==> src/rtl/rgb_pkg.sv <==
// rgb_pkg: shared types and constants for the RGB sequencer.
//   mode_e  - command mode encodings carried on cmd_mode
//   state_e - sequencer FSM states
//   rgb_t   - packed {R,G,B} colour, 8 bits per channel
package rgb_pkg;

    typedef enum logic [1:0] {
        MODE_OFF     = 2'd0,
        MODE_SOLID   = 2'd1,
        MODE_BREATHE = 2'd2,
        MODE_WHEEL   = 2'd3
    } mode_e;

    typedef enum logic [2:0] {
        ST_OFF,
        ST_SOLID,
        ST_BR_UP,
        ST_BR_DN,
        ST_WHEEL,
        ST_FADE
    } state_e;

    typedef struct packed {
        logic [7:0] r;
        logic [7:0] g;
        logic [7:0] b;
    } rgb_t;

    localparam int WHEEL_MAX = 765;  // wheel positions 0..WHEEL_MAX-1
    localparam int LEVEL_MAX = 255;  // brightness level full scale

endpackage

==> src/rtl/rgb_seq_ctrl_if.sv <==
// rgb_seq_ctrl_if: mode command channel (valid/ready handshake).
//   cmd_valid - master presents a command
//   cmd_ready - slave can accept this cycle
//   cmd_mode  - requested mode (rgb_pkg::mode_e encoding)
//   cmd_color - base colour {R,G,B} for SOLID / BREATHE
interface rgb_seq_ctrl_if;
    import rgb_pkg::*;

    logic       cmd_valid;
    logic       cmd_ready;
    logic [1:0] cmd_mode;
    rgb_t       cmd_color;

    modport master (output cmd_valid, cmd_mode, cmd_color, input cmd_ready);
    modport slave  (input cmd_valid, cmd_mode, cmd_color, output cmd_ready);
endinterface

==> src/rtl/rgb_seq_ctrl_tick_gen.sv <==
// tick_gen: free-running prescaler, one-cycle tick every TICK_DIV clocks.
//   clk  - system clock
//   rst  - asynchronous active-high reset (count back to 0)
//   tick - high for one cycle when the count reaches TICK_DIV-1
module tick_gen #(
    parameter int TICK_DIV = 50000
) (
    input  logic clk,
    input  logic rst,
    output logic tick
);
    localparam logic [23:0] CNT_LAST = 24'(TICK_DIV - 1);

    logic [23:0] cnt_q, cnt_d;

    always_comb begin
        tick  = (cnt_q == CNT_LAST);
        cnt_d = tick ? 24'd0 : cnt_q + 24'd1;
    end

    always_ff @(posedge clk or posedge rst) begin
        if (rst) cnt_q <= 24'd0;
        else     cnt_q <= cnt_d;
    end
endmodule

==> src/rtl/rgb_seq_ctrl.sv <==
// rgb_seq_ctrl: LED effect sequencer producing three PWM duty values.
//   clk, rst         - clock, asynchronous active-high reset
//   cmd (slave)      - mode command handshake, see rgb_seq_ctrl_if
//   duty_r/g/b       - registered 8-bit duty values
//   busy             - high while fading out before a mode change
// Modes: OFF, SOLID colour, BREATHE (level ramps 0..255..0), WHEEL (hue
// cycle). Leaving any non-OFF mode fades the current output to black first.
module rgb_seq_ctrl
    import rgb_pkg::*;
#(
    parameter int TICK_DIV = 50000
) (
    input  logic               clk,
    input  logic               rst,
    rgb_seq_ctrl_if.slave      cmd,
    output logic [7:0]         duty_r,
    output logic [7:0]         duty_g,
    output logic [7:0]         duty_b,
    output logic               busy
);
    localparam logic [9:0] POS_LAST = 10'(WHEEL_MAX - 1);
    localparam logic [7:0] LVL_TOP  = 8'(LEVEL_MAX);

    state_e     state_q, state_d;
    logic [7:0] level_q, level_d;
    logic [9:0] pos_q, pos_d;
    rgb_t       color_q, color_d;
    mode_e      tgt_mode_q, tgt_mode_d;
    rgb_t       tgt_color_q, tgt_color_d;
    rgb_t       fade_base_q, fade_base_d;
    rgb_t       duty_q, duty_d;

    logic  tick;
    logic  accept;
    logic  do_enter;
    mode_e ent_mode;
    rgb_t  ent_color;
    rgb_t  base;

    tick_gen #(.TICK_DIV(TICK_DIV)) u_tick (
        .clk  (clk),
        .rst  (rst),
        .tick (tick)
    );

    function automatic rgb_t wheel_rgb(input logic [9:0] p);
        rgb_t c;
        c = '0;
        if (p < 10'd255) begin
            c.r = 8'(10'd255 - p);
            c.b = p[7:0];
        end else if (p < 10'd510) begin
            c.g = 8'(p - 10'd255);
            c.b = 8'(10'd510 - p);
        end else begin
            c.r = 8'(p - 10'd510);
            c.g = 8'(10'd765 - p);
        end
        return c;
    endfunction

    // (base*(level+1))>>8: level 255 passes base through, level 0 gives 0.
    function automatic logic [7:0] scale(input logic [7:0] b, input logic [7:0] lvl);
        logic [15:0] prod;
        prod = {8'd0, b} * ({8'd0, lvl} + 16'd1);
        return prod[15:8];
    endfunction

    assign cmd.cmd_ready = (state_q != ST_FADE);
    assign busy          = (state_q == ST_FADE);
    assign accept        = cmd.cmd_valid && cmd.cmd_ready;

    always_comb begin
        state_d     = state_q;
        level_d     = level_q;
        pos_d       = pos_q;
        color_d     = color_q;
        tgt_mode_d  = tgt_mode_q;
        tgt_color_d = tgt_color_q;
        fade_base_d = fade_base_q;
        do_enter    = 1'b0;
        ent_mode    = MODE_OFF;
        ent_color   = '0;

        // FADE keeps dimming whatever was on screen when it started.
        if (state_q == ST_FADE)       base = fade_base_q;
        else if (state_q == ST_WHEEL) base = wheel_rgb(pos_q);
        else                          base = color_q;

        // A command outranks a coincident tick.
        if (accept) begin
            if (state_q == ST_OFF) begin
                do_enter  = 1'b1;
                ent_mode  = mode_e'(cmd.cmd_mode);
                ent_color = cmd.cmd_color;
            end else begin
                state_d     = ST_FADE;
                tgt_mode_d  = mode_e'(cmd.cmd_mode);
                tgt_color_d = cmd.cmd_color;
                fade_base_d = base;
            end
        end else if (tick) begin
            case (state_q)
                ST_BR_UP: begin
                    level_d = level_q + 8'd1;
                    if (level_q == LVL_TOP - 8'd1) state_d = ST_BR_DN;
                end
                ST_BR_DN: begin
                    level_d = level_q - 8'd1;
                    if (level_q == 8'd1) state_d = ST_BR_UP;
                end
                ST_WHEEL: pos_d = (pos_q == POS_LAST) ? 10'd0 : pos_q + 10'd1;
                ST_FADE: begin
                    if (level_q == 8'd0) begin
                        do_enter  = 1'b1;
                        ent_mode  = tgt_mode_q;
                        ent_color = tgt_color_q;
                    end else begin
                        level_d = level_q - 8'd1;
                    end
                end
                default: ;
            endcase
        end

        // Every mode entry restarts its effect from the beginning.
        if (do_enter) begin
            color_d = ent_color;
            pos_d   = 10'd0;
            case (ent_mode)
                MODE_SOLID:   begin state_d = ST_SOLID; level_d = LVL_TOP; end
                MODE_BREATHE: begin state_d = ST_BR_UP; level_d = 8'd0;    end
                MODE_WHEEL:   begin state_d = ST_WHEEL; level_d = LVL_TOP; end
                default:      begin state_d = ST_OFF;   level_d = 8'd0;    end
            endcase
        end

        if (state_q == ST_OFF) begin
            duty_d = '0;
        end else begin
            duty_d.r = scale(base.r, level_q);
            duty_d.g = scale(base.g, level_q);
            duty_d.b = scale(base.b, level_q);
        end
    end

    always_ff @(posedge clk or posedge rst) begin
        if (rst) begin
            state_q     <= ST_OFF;
            level_q     <= 8'd0;
            pos_q       <= 10'd0;
            color_q     <= '0;
            tgt_mode_q  <= MODE_OFF;
            tgt_color_q <= '0;
            fade_base_q <= '0;
            duty_q      <= '0;
        end else begin
            state_q     <= state_d;
            level_q     <= level_d;
            pos_q       <= pos_d;
            color_q     <= color_d;
            tgt_mode_q  <= tgt_mode_d;
            tgt_color_q <= tgt_color_d;
            fade_base_q <= fade_base_d;
            duty_q      <= duty_d;
        end
    end

    assign duty_r = duty_q.r;
    assign duty_g = duty_q.g;
    assign duty_b = duty_q.b;
endmodule

==> src/flat_wrapper.sv <==
// flat-port wrapper written by rule: the top's interface ports become plain ports
module rgb_seq_ctrl_flat import rgb_pkg::*;
#(
    parameter int TICK_DIV = 50000
)
  (clk, rst, duty_r, duty_g, duty_b, busy, cmd_cmd_valid, cmd_cmd_mode, cmd_cmd_color, cmd_cmd_ready);
  rgb_seq_ctrl_if cmd_i ();
  input  logic clk;
  input  logic rst;
  output logic [7:0] duty_r;
  output logic [7:0] duty_g;
  output logic [7:0] duty_b;
  output logic busy;
  input wire logic [$bits(cmd_i.cmd_valid)-1:0] cmd_cmd_valid;
  input wire logic [$bits(cmd_i.cmd_mode)-1:0] cmd_cmd_mode;
  input wire logic [$bits(cmd_i.cmd_color)-1:0] cmd_cmd_color;
  output wire logic [$bits(cmd_i.cmd_ready)-1:0] cmd_cmd_ready;
  assign cmd_i.cmd_valid = cmd_cmd_valid;
  assign cmd_i.cmd_mode = cmd_cmd_mode;
  assign cmd_i.cmd_color = cmd_cmd_color;
  assign cmd_cmd_ready = cmd_i.cmd_ready;
  rgb_seq_ctrl #(.TICK_DIV(TICK_DIV)) u_core (.clk(clk), .rst(rst), .cmd(cmd_i), .duty_r(duty_r), .duty_g(duty_g), .duty_b(duty_b), .busy(busy));
endmodule
==> config.mk <==
export PLATFORM = ihp-sg13g2
export DESIGN_NAME = rgb_seq_ctrl_flat
export DESIGN_NICKNAME = d
export VERILOG_FILES = /design/src/rtl/rgb_pkg.sv /design/src/rtl/rgb_seq_ctrl_if.sv /design/src/rtl/rgb_seq_ctrl_tick_gen.sv /design/src/rtl/rgb_seq_ctrl.sv /design/src/flat_wrapper.sv
export SDC_FILE = /design/constraint.sdc
export NUM_CORES = 1
export LEC_CHECK = 0
export BUFFER_PORTS_ARGS = -buffer_cell sg13g2_buf_2
export CORE_ASPECT_RATIO = 0.7
export CORE_MARGIN = 18
export CORE_UTILIZATION = 60
export CTS_CLUSTER_DIAMETER = 150
export CTS_CLUSTER_SIZE = 4
export DETAILED_ROUTE_END_ITERATION = 16
export PLACE_DENSITY = 0.88
export SYNTH_ARGS = -nofsm -noshare
export SYNTH_HDL_FRONTEND = slang
export SYNTH_SLANG_ARGS = --single-unit
export TNS_END_PERCENT = 20
==> constraint.sdc <==
create_clock -name clk -period 4 [get_ports clk]
set_clock_uncertainty 0.15 [all_clocks]
set_input_delay 0.2 -clock clk [delete_from_list [all_inputs] [get_ports clk]]
set_output_delay 0.2 -clock clk [all_outputs]
set_load 0.03 [all_outputs]
# == Yosys cells after proc, flatten, opt, wreduce, memory -nomap -nowiden ==
# Index checks and enable logic that the tools add are counted.
# W data, S select, Z words.
# word_totals
regBits,143
input_bits,29
out_inout_bits,26
wordCells,107
# op_classes
bitwise_logic,1
reduce_logical,13
multipliers,3
muxes,44
n_addsub,10
order_cmp,2
eq_ne,17
# op_table
operator,n
$mux W24,9
$mux W8,11
$mux W10,5
$mul A8 B16 Y16,3
$add A24 B1 Y24 const B,1
$eq A24 B16 Y1 const B,1
$pmux W8 S3,1
$sub A8 B8 Y8 const A,3
$mux W3,6
$sub A8 B8 Y8 const B,2
$add A10 B1 Y10 const B,1
$eq A10 B10 Y1 const B,1
$lt A10 B8 Y1 const B,1
$lt A10 B9 Y1 const B,1
$mux W2,5
$add A8 B1 Y9 const B,1
$pmux W3 S3,1
$add A8 B1 Y8 const B,1
$eq A8 B1 Y1 const B,1
$eq A8 B8 Y1 const B,1
$logic_not A8 Y1,1
$ne A4 B1 Y1 const B,2
$reduce_bool A4 Y1,2
$sub A8 B1 Y8 const B,1
19 further kinds,28

# == Longest topological paths before layout ==
# Gate-level depths: netlist of the first run.
# logic_depth
ltp_word,9
ltp_mapped,29
ltp_nobuf,19

# == Cells and area by module ==
# From an unflattened synthesis of the first run, not the netlist that was laid out.
# unflattened
hier_cells,2352
area_unflattened_um2,29686.0
# by_module_without_submodules
module,seq_area_each_um2,area_per_inst_um2,n_inst,cells_each
rgb_seq_ctrl,5829.7,27668.4,1,2253
tick_gen,1175.7,2017.6,1,99

# == Least setup slack after synthesis of the first run ==
# OpenSTA, ideal clock, no wires.
# synth_timing
path_type,register to register
start,reg u_core.state_q[2]
end,"reg u_core.duty_q, in the netlist u_core.duty_b[5]"
arrival_time_ns,3.166
stages_incl_launch_ff,26
slack_ns,0.568
n_path_buf,6
period_less_slack_ns,3.432
required_ns,3.733
setup_time_ns,0.117
path_cell_list,dfrbpq_1 -> buf_8 -> nor2b_1 -> buf_2 -> buf_4 -> nand2_1 -> inv_1 -> a21oi_1 -> o21ai_1 -> buf_2 -> buf_4 -> nand3_1 -> nand3_1 -> xor2_1 -> o21ai_1 -> a221oi_1 -> xnor2_1 -> o21ai_1 -> nand2_1 -> and2_1 -> a221oi_1 -> buf_2 -> o21ai_1 -> a221oi_1 -> mux2_1 -> nand2_1
# synth_rtl
item,line_no,source
start: declaration,rgb_seq_ctrl.sv:24,"state_e state_q, state_d;"
start signal: assignment,rgb_seq_ctrl.sv:158,state_q <= state_d;
end signal: assignment,rgb_seq_ctrl.sv:165,duty_q <= duty_d;
end: declaration,rgb_seq_ctrl.sv:31,"rgb_t duty_q, duty_d;"

==> results of run 1 <==
==> stage by stage <==
stage / area (µm²) / setup TNS [ns] / utilization [%]
4_1_cts: 30600 / 0 / 64.4
5_1_grt: 31300 / -0.496 / 65.9
3_3_place_gp: 28600 / 0 / 60.1
6_report: 31300 / 0 / 65.9
3_5_place_dp: 28600 / 0 / 60.1
2_1_floorplan: 28900 / 0 / -
==> state kept, by name, indices dropped and copies added, names as in the netlist <==
name / cells
u_core.level_q: 8
u_core.pos_q: 10
u_core.duty_r: 8
u_core.color_q: 24
u_core.fade_base_q: 24
u_core.tgt_mode_q: 2
u_core.duty_b: 8
u_core.duty_g: 8
u_core.state_q: 3
u_core.u_tick.cnt_q: 24
u_core.tgt_color_q: 24
==> how the worst max path moves through the flow <==
stage | from | endpoint | slack, ns | depth (start not counted)
finish | u_core.pos_q[3]$_DFFE_PP0P_ | u_core.duty_b[5]$_DFF_PP0_ | 0.09 | 20
global route | u_core.pos_q[4]$_DFFE_PP0P_ | u_core.duty_g[5]$_DFF_PP0_ | -0.09 | 21
CTS | u_core.pos_q[1]$_DFFE_PP0P_ | u_core.duty_g[6]$_DFF_PP0_ | 0.02 | 19
detailed placement | u_core.pos_q[2]$_DFFE_PP0P_ | u_core.duty_g[6]$_DFF_PP0_ | 0.05 | 19
global placement | u_core.state_q[2]$_DFFE_PP0P_ | u_core.duty_g[6]$_DFF_PP0_ | 0.24 | 19
floorplan | u_core.state_q[2]$_DFFE_PP0P_ | u_core.duty_b[5]$_DFF_PP0_ | 0.57 | 25
==> cell type report <==
cell class / instances / area (µm²)
clock inverters: 15 / 81.6
inverters: 63 / 345
repair buffers: 385 / 3270
flip-flops and latches: 143 / 7010
multi-input cells: 1869 / 19100
clock buffers: 49 / 1500
fillers: 2257 / 16200
==> synth_stat cells, types with 25 or more instances <==
cell type / count
a21o_1: 52
a21oi_1: 148
a221oi_1: 57
a22oi_1: 72
and2_1: 47
and3_1: 31
buf_1: 175
buf_2: 61
buf_4: 25
dfrbpq_1: 143
inv_1: 62
mux2_1: 64
nand2_1: 260
nand2b_1: 44
nand3_1: 86
nand4_1: 37
nor2_1: 256
nor2b_1: 34
nor3_1: 60
nor4_1: 37
o21ai_1: 251
or2_1: 44
xnor2_1: 176
xor2_1: 70
==> critical path: cells and delay by family, from the launching register on <==
family          cells  cell delay, ns
xor+xnor            3            0.47
buf+inv             2            0.29
compound gates      8            1.65
mux                 1            0.21
flops               1            0.23
simple gates        6            0.80
==> kinds of logic (layout without fill, tap and decap cells) <==
group,count (synthesis),count (layout),share of synthesized area [%]
compound gates,582,582,20.5
xor+xnor,246,246,12.3
buf+inv,339,512,10.0
flops,143,143,24.2
mux,64,64,4.01
simple gates,977,977,28.9
==> repair_timing <==
item / in CTS / in global routing
hold endpoints to repair: 54 / 0
endpoints found under the setup margin: 0 / 19
setup buffers: 0 / 71
hold buffers: 28 / 0
resized for setup: 0 / 44
==> per-layer routing <==
metal | GRT usage, % | vias to the layer above
Metal5 | 1.08 | -
Metal4 | 2.45 | 209
Metal3 | 21.7 | 1858
Metal2 | 34.8 | 8463
Metal1 | - | 8451
==> run metrics, run 1 <==
Hold Crit Class=flop to flop; largest net degree at the start of global routing=17; final setup fails=0; unrepaired setup endpoints after global routing=true; via/cell ratio=7.52; syn nets=2380; reg2reg path depth=20; Starting Density=60.8%; Synth cell types=38; gp weighted congestion=0.607; Final period util=97.9%; # diodes=0; CTS clk-pin slew, worst paths=0.03 ns; Fin. Hold Viols=0; DRC viols=0; CP most frequent cell=o21ai_1; Metal4 WL=10.8 mm; min cycle time layout=3.91 ns; Synth Cell Area=28900 µm²; GR Overflow Total=0; Worst Path Required=4.12 ns; antenna-violating nets left=0; CTS Buf Count=49; clk sinks=143; Well-Tap Cells=0; Max Buffers Root-to-Sink=3; final worst slack=0.0854 ns; Clk Latency, worst-skew pair=0.39 ns; top_reg_cell synth=dfrbpq_1; first-pass GRT wire length=115 mm; root buffer cell=buf_8; DP HPWL=54.5 mm; Synth Instances=2351; critical path endpoint category=flop; Min-Delay Startpoint=u_core.fade_base_q[14]$_DFFE_PP0P_; synthesized flop and latch total=143; drt pass-1 iters=6; PortBufs=54; terminus of the critical flop-to-flop path=u_core.duty_b[5]$_DFF_PP0_; top layer in use=Metal5; Setup CP Type=flop to flop; CP Launch Type=flop; pins over their slew limit=0; Vias=18981; synthesis-to-finish area growth=8.27%; CTS tree=done; dominant cells by area after synthesis=dfrbpq_1 24%, xnor2_1 8.8%, o21ai_1 7.9%, nand2_1 6.5%, nor2_1 6.4%; failing checks=fanout limit; R2R Setup Slk=0.09 ns; IO Count=55; # Max-Cap Violations=0; Final Non-Filler Cells=2524; Placed Cells=2361; Avg Cell Area, Syn=12.3 µm²; Placement Rows=48; Max-slew headroom=69.0%; chip width=298 µm; share of layout cells above drive strength 1=6.81%; hold depth=2; core area=47600 µm²; Post-Place Worst Slack=0.0485 ns; Synth area leader=dfrbpq_1; Hold Worst Slack=0.134 ns; # nets final=2540; CP peak stage delay=0.37 ns; CP Data Arrival Time=4.03 ns; Tot GR Track Use=14.6%; area share of the largest cell type after synthesis=24.2%; slowest CP cell=a221oi_1; number of DRC markers in iteration 0=2174; most frequent cells in the layout=266 x buf_1, 257 x nand2_1, 255 x nor2_1; wire per inst=30.4 µm; leading cell type in the layout, fill and taps excluded=buf_1; antenna violations before repair=0; worst-margin pin slew=0.776 ns; vias in the first global route=17013; max-fanout violation count=1; Die Y=220 µm; fmax=0.255 GHz; Hold Path End=u_core.fade_base_q[14]$_DFFE_PP0P_; die area=65600 µm²; Crit Path Max Fanout=8; sequential fraction of the synthesis area=24.2%; wirelength, routed=76.8 mm; H-tree levels=5; wire length on Metal2=33.0 mm; Critical Path, Cell by Cell=buf_4 -> nand4_1 -> o21ai_1 -> buf_2 -> o21ai_1 -> a221oi_1 -> nor3_1 -> o21ai_1 -> nand4_1 -> nand3_1 -> nor2b_2 -> xnor2_1 -> xnor2_1 -> xor2_1 -> a21o_1 -> a221oi_1 -> o21ai_1 -> a221oi_1 -> mux2_1 -> nand2_1; DR WL Metal3=30.5 mm; r2r startpoint=u_core.pos_q[3]$_DFFE_PP0P_; synth warn=1; status=complete, but fails checks
Power of run 1 is not shown: default switching activity piles up to over one toggle a cycle in this logic, so the estimate is an artifact.
==> inputs of run 2 (changes only) <==
- CORE_UTILIZATION: 60 -> 28
- GPL_TIMING_DRIVEN: not set -> 0
- PLACE_DENSITY: 0.88 -> not set
==> run metrics, run 2 (synthesis results as in run 1) <==
leading cell type in the layout, fill and taps excluded=buf_1; failing checks=fanout limit; Final Non-Filler Cells=2800; CTS tree=done; CP peak stage delay=0.21 ns; Worst Path Required=4.03 ns; number of DRC markers in iteration 0=1540; Starting Density=28.5%; Max Buffers Root-to-Sink=3; CTS Buf Count=49; vias in the first global route=17658; final worst slack=0.0452 ns; root buffer cell=buf_16; chip width=420 µm; # Max-Cap Violations=0; Setup CP Type=flop to flop; Well-Tap Cells=0; DR WL Metal3=43.3 mm; clk sinks=143; Placed Cells=2553; core area=101000 µm²; H-tree levels=5; wire length on Metal2=36.7 mm; Placement Rows=70; Max-slew headroom=83.7%; PortBufs=53; first-pass GRT wire length=128 mm; # nets final=2816; GR Overflow Total=0; Metal4 WL=6.46 mm; Crit Path Max Fanout=8; Fin. Hold Viols=0; Die Y=305 µm; die area=128000 µm²; Clk Latency, worst-skew pair=0.31 ns; antenna-violating nets left=0; fmax=0.253 GHz; DP HPWL=69.1 mm; via/cell ratio=6.71; fillers=6671; pins over their slew limit=0; max-fanout violation count=1; worst-margin pin slew=0.409 ns; largest net degree at the start of global routing=17; Post-Place Worst Slack=-0.862 ns; DRC viols=0; wire per inst=31.6 µm; # diodes=0; wirelength, routed=88.5 mm; drt pass-1 iters=5; register area=7010 µm²; Hold Crit Class=flop to flop; slowest CP cell=nor2_1; min cycle time layout=3.95 ns; CP Data Arrival Time=3.99 ns; Tot GR Track Use=8.60%; gp weighted congestion=0.546; final setup fails=0; Vias=18775; antenna violations before repair=0; IO Count=55; critical path endpoint category=flop; status=complete, but fails checks; CTS clk-pin slew, worst paths=0.03 ns; synthesis-to-finish area growth=23.7%; CP Launch Type=flop; multi-input logic area=19400 µm²; share of layout cells above drive strength 1=14.7%; Final period util=98.9%; Final TNS setup=0 ns; most frequent cells in the layout=349 x buf_1, 251 x o21ai_1, 247 x nand2_1
[run 2: cell count changes in the layout (fill, tap and decap cells not counted), sizes merged]
cell         before  now
dlygate4sd3      28   27
buf             406  683
[run 2: through the flow]
stage / hold WS, ns / cell area (µm²) / utilization, %
2_1_floorplan: 0.109 / 28900 / -
3_3_place_gp: 0.121 / 29400 / 29.0
3_5_place_dp: 0.126 / 30500 / 30.0
4_1_cts: 0.0134 / 34000 / 33.5
5_1_grt: 0.145 / 35800 / 35.3
6_report: 0.129 / 35800 / 35.3
[run 2: cell type report]
| cell class | count | area share [%] |
|---|---|---|
| multi-input cells | 1869 | 54.1 |
| flip-flops and latches | 143 | 19.6 |
| repair buffers | 393 | 11.2 |
| plain buffers | 268 | 7.73 |
| clock buffers | 49 | 6.21 |
| inverters | 63 | 0.984 |
| clock inverters | 15 | 0.228 |
[run 2: final timing paths]
| path | end | slack [ns] | cells past startpoint | from |
|---|---|---|---|---|
| max | u_core.duty_b[7]$_DFF_PP0_ | 0.05 | 32 | u_core.pos_q[1]$_DFFE_PP0P_ |
| min | u_core.u_tick.cnt_q[2]$_DFF_PP0_ | 0.13 | 1 | u_core.u_tick.cnt_q[2]$_DFF_PP0_ |
| max reg2reg | u_core.duty_b[7]$_DFF_PP0_ | 0.05 | 32 | u_core.pos_q[1]$_DFFE_PP0P_ |
| min reg2reg | u_core.u_tick.cnt_q[2]$_DFF_PP0_ | 0.13 | 1 | u_core.u_tick.cnt_q[2]$_DFF_PP0_ |
| max in group asynchronous | u_core.tgt_color_q[10]$_DFFE_PP0P_ | 1.87 | 8 | rst |
| min in group asynchronous | u_core.duty_r[7]$_DFF_PP0_ | 0.29 | 3 | rst |
[run 2: metal layers]
metal	global-route usage [%]	vias up	part of all wire (%)
Metal4	0.491	129	7.3
Metal5	0.509	-	2.3
Metal3	15.9	1074	49
Metal1	-	9029	-
Metal2	17.6	8543	41
[run 2: critical path, delay by kind of cell (launching register included)]
kind	cells	cell delay, ns
compound gates	12	1.27
xor+xnor	1	0.13
buf+inv	14	1.33
flops	1	0.18
simple gates	5	0.77
[run 2: repair_timing]
action / in CTS / in global routing
setup endpoints to repair: 22 / 22
endpoints found under the hold margin: 50 / 1
hold buffers: 26 / 1
setup buffers: 64 / 100
pin swaps: 52 / 116
cloned: 0 / 0
resized for setup: 96 / 196
Power of run 2 is left out for the same reason.
==> inputs of run 3 (changes only) <==
- CORE_ASPECT_RATIO: 0.7 -> 0.6
==> run metrics, run 3 (synthesis results as in run 1) <==
status=complete, but fails checks; failing checks=fanout limit; Hold Crit Class=primary input to flop; wire per inst=32.6 µm; drt pass-1 iters=5; # Max-Cap Violations=0; fmax=0.255 GHz; Top Family by Delay on Critical Path=compound AO/OA/AOI/OAI gates; Max Buffers Root-to-Sink=3; CP peak stage delay=0.20 ns; # diodes=0; critical path endpoint category=flop; share of layout cells above drive strength 1=14.8%; area post-placement=30500 µm²; Tot GR Track Use=8.80%; number of DRC markers in iteration 0=1108; # nets final=2797; Starting Density=28.4%; antenna-violating nets left=0; Well-Tap Cells=0; IO Count=55; gp weighted congestion=0.552; DRC viols=0; Final period util=98.1%; antenna violations before repair=0; Max-slew headroom=83.7%; leading cell type in the layout, fill and taps excluded=buf_1; Placement Rows=65; max-fanout violation count=1; die area=129000 µm²; most frequent cells in the layout=334 x buf_1, 251 x o21ai_1, 245 x nand2_1; vias in the first global route=18117; pins over their slew limit=0; final setup fails=0; Final TNS setup=0 ns; min cycle time layout=3.92 ns; CP Launch Type=flop; worst-margin pin slew=0.409 ns; DP HPWL=72.3 mm; GR Overflow Total=0; chip width=451 µm; Setup CP Type=flop to flop; Fin. Hold Viols=0; core area=102000 µm²; CTS clk-pin slew, worst paths=0.02 ns; Crit Path Max Fanout=8; synthesis-to-finish area growth=23.3%; CTS tree=done; CP Data Arrival Time=3.96 ns; CP most frequent cell=o21ai_1; PortBufs=53; slowest CP cell=buf_1; R2R Setup Slk=0.08 ns; wirelength, routed=90.8 mm; unrepaired setup endpoints after global routing=true; largest net degree at the start of global routing=17; root buffer cell=buf_16; Critical path buffers and inverters=9; cell area after layout=35700 µm²; clk sinks=143; Die Y=285 µm; CTS Buf Count=49; Vias=18397; Worst Path Required=4.04 ns; Clk Latency, worst-skew pair=0.30 ns; via/cell ratio=6.62; first-pass GRT wire length=130 mm; H-tree levels=5
==> run 3: cell count changes in the layout (fill, tap and decap cells not counted), moves of 2 or more <==
cell / previous run / this run
buf_8: 54 / 57
a21o_1: 52 / 50
nor4_1: 26 / 28
buf_1: 349 / 334
a21o_2: 0 / 2
nor4_2: 12 / 10
nand2_2: 14 / 16
buf_2: 171 / 160
buf_4: 57 / 63
nand2_1: 247 / 245
==> run 3: final cells by class <==
type | instances | area, µm²
fillers | 6746 | 66100
multi-input cells | 1869 | 19400
flip-flops and latches | 143 | 7010
repair buffers | 375 | 3930
plain buffers | 267 | 2720
clock buffers | 49 | 2220
inverters | 63 | 350
clock inverters | 15 | 81.6
==> run 3: metrics by stage <==
step / util, % / cells / setup WS, ns / hold WS, ns
6_report: 35.0 / 2781 / 0.0759 / 0.0986
5_1_grt: 35.0 / 2781 / -0.123 / 0.0698
4_1_cts: 33.6 / 2708 / 0.000573 / 0.0252
3_5_place_dp: 30.0 / 2554 / -1.00 / 0.124
3_3_place_gp: 28.9 / 2404 / -0.371 / 0.123
2_1_floorplan: - / 2351 / 0.568 / 0.109
==> run 3: repair_timing <==
action,4_1_cts,5_1_grt
setup endpoints to repair,22,25
pin swaps,47,97
hold endpoints to repair,50,0
gates cloned,0,0
setup buffers,65,81
resized for setup,120,172
hold buffers,26,0
==> run 3: per-layer routing <==
metal   track usage, %  wire, µm
Metal4           0.278      4690
Metal5            1.34      3640
Metal2            16.0     35200
Metal3            17.2     47300
==> run 3: path summary, 6_finish.rpt <==
kind                                                   start                           endpoint  cells past startpoint
min reg2reg                u_core.u_tick.cnt_q[23]$_DFF_PP0_  u_core.u_tick.cnt_q[23]$_DFF_PP0_                      1
max reg2reg                      u_core.pos_q[8]$_DFFE_PP0P_         u_core.duty_r[6]$_DFF_PP0_                     27
max                              u_core.pos_q[8]$_DFFE_PP0P_         u_core.duty_r[6]$_DFF_PP0_                     27
min                                            cmd_cmd_valid      u_core.state_q[1]$_DFFE_PP0P_                      3
min in group asynchronous                                rst         u_core.duty_r[6]$_DFF_PP0_                      3
max in group asynchronous                                rst      u_core.color_q[0]$_DFFE_PP0P_                      7
==> run 3: tightest hold or removal path: stages <==
cell and delay (ns):
buf_1 0.13, nand2b_1 0.13, o21ai_1 0.05
Power of run 3 is left out for the same reason.
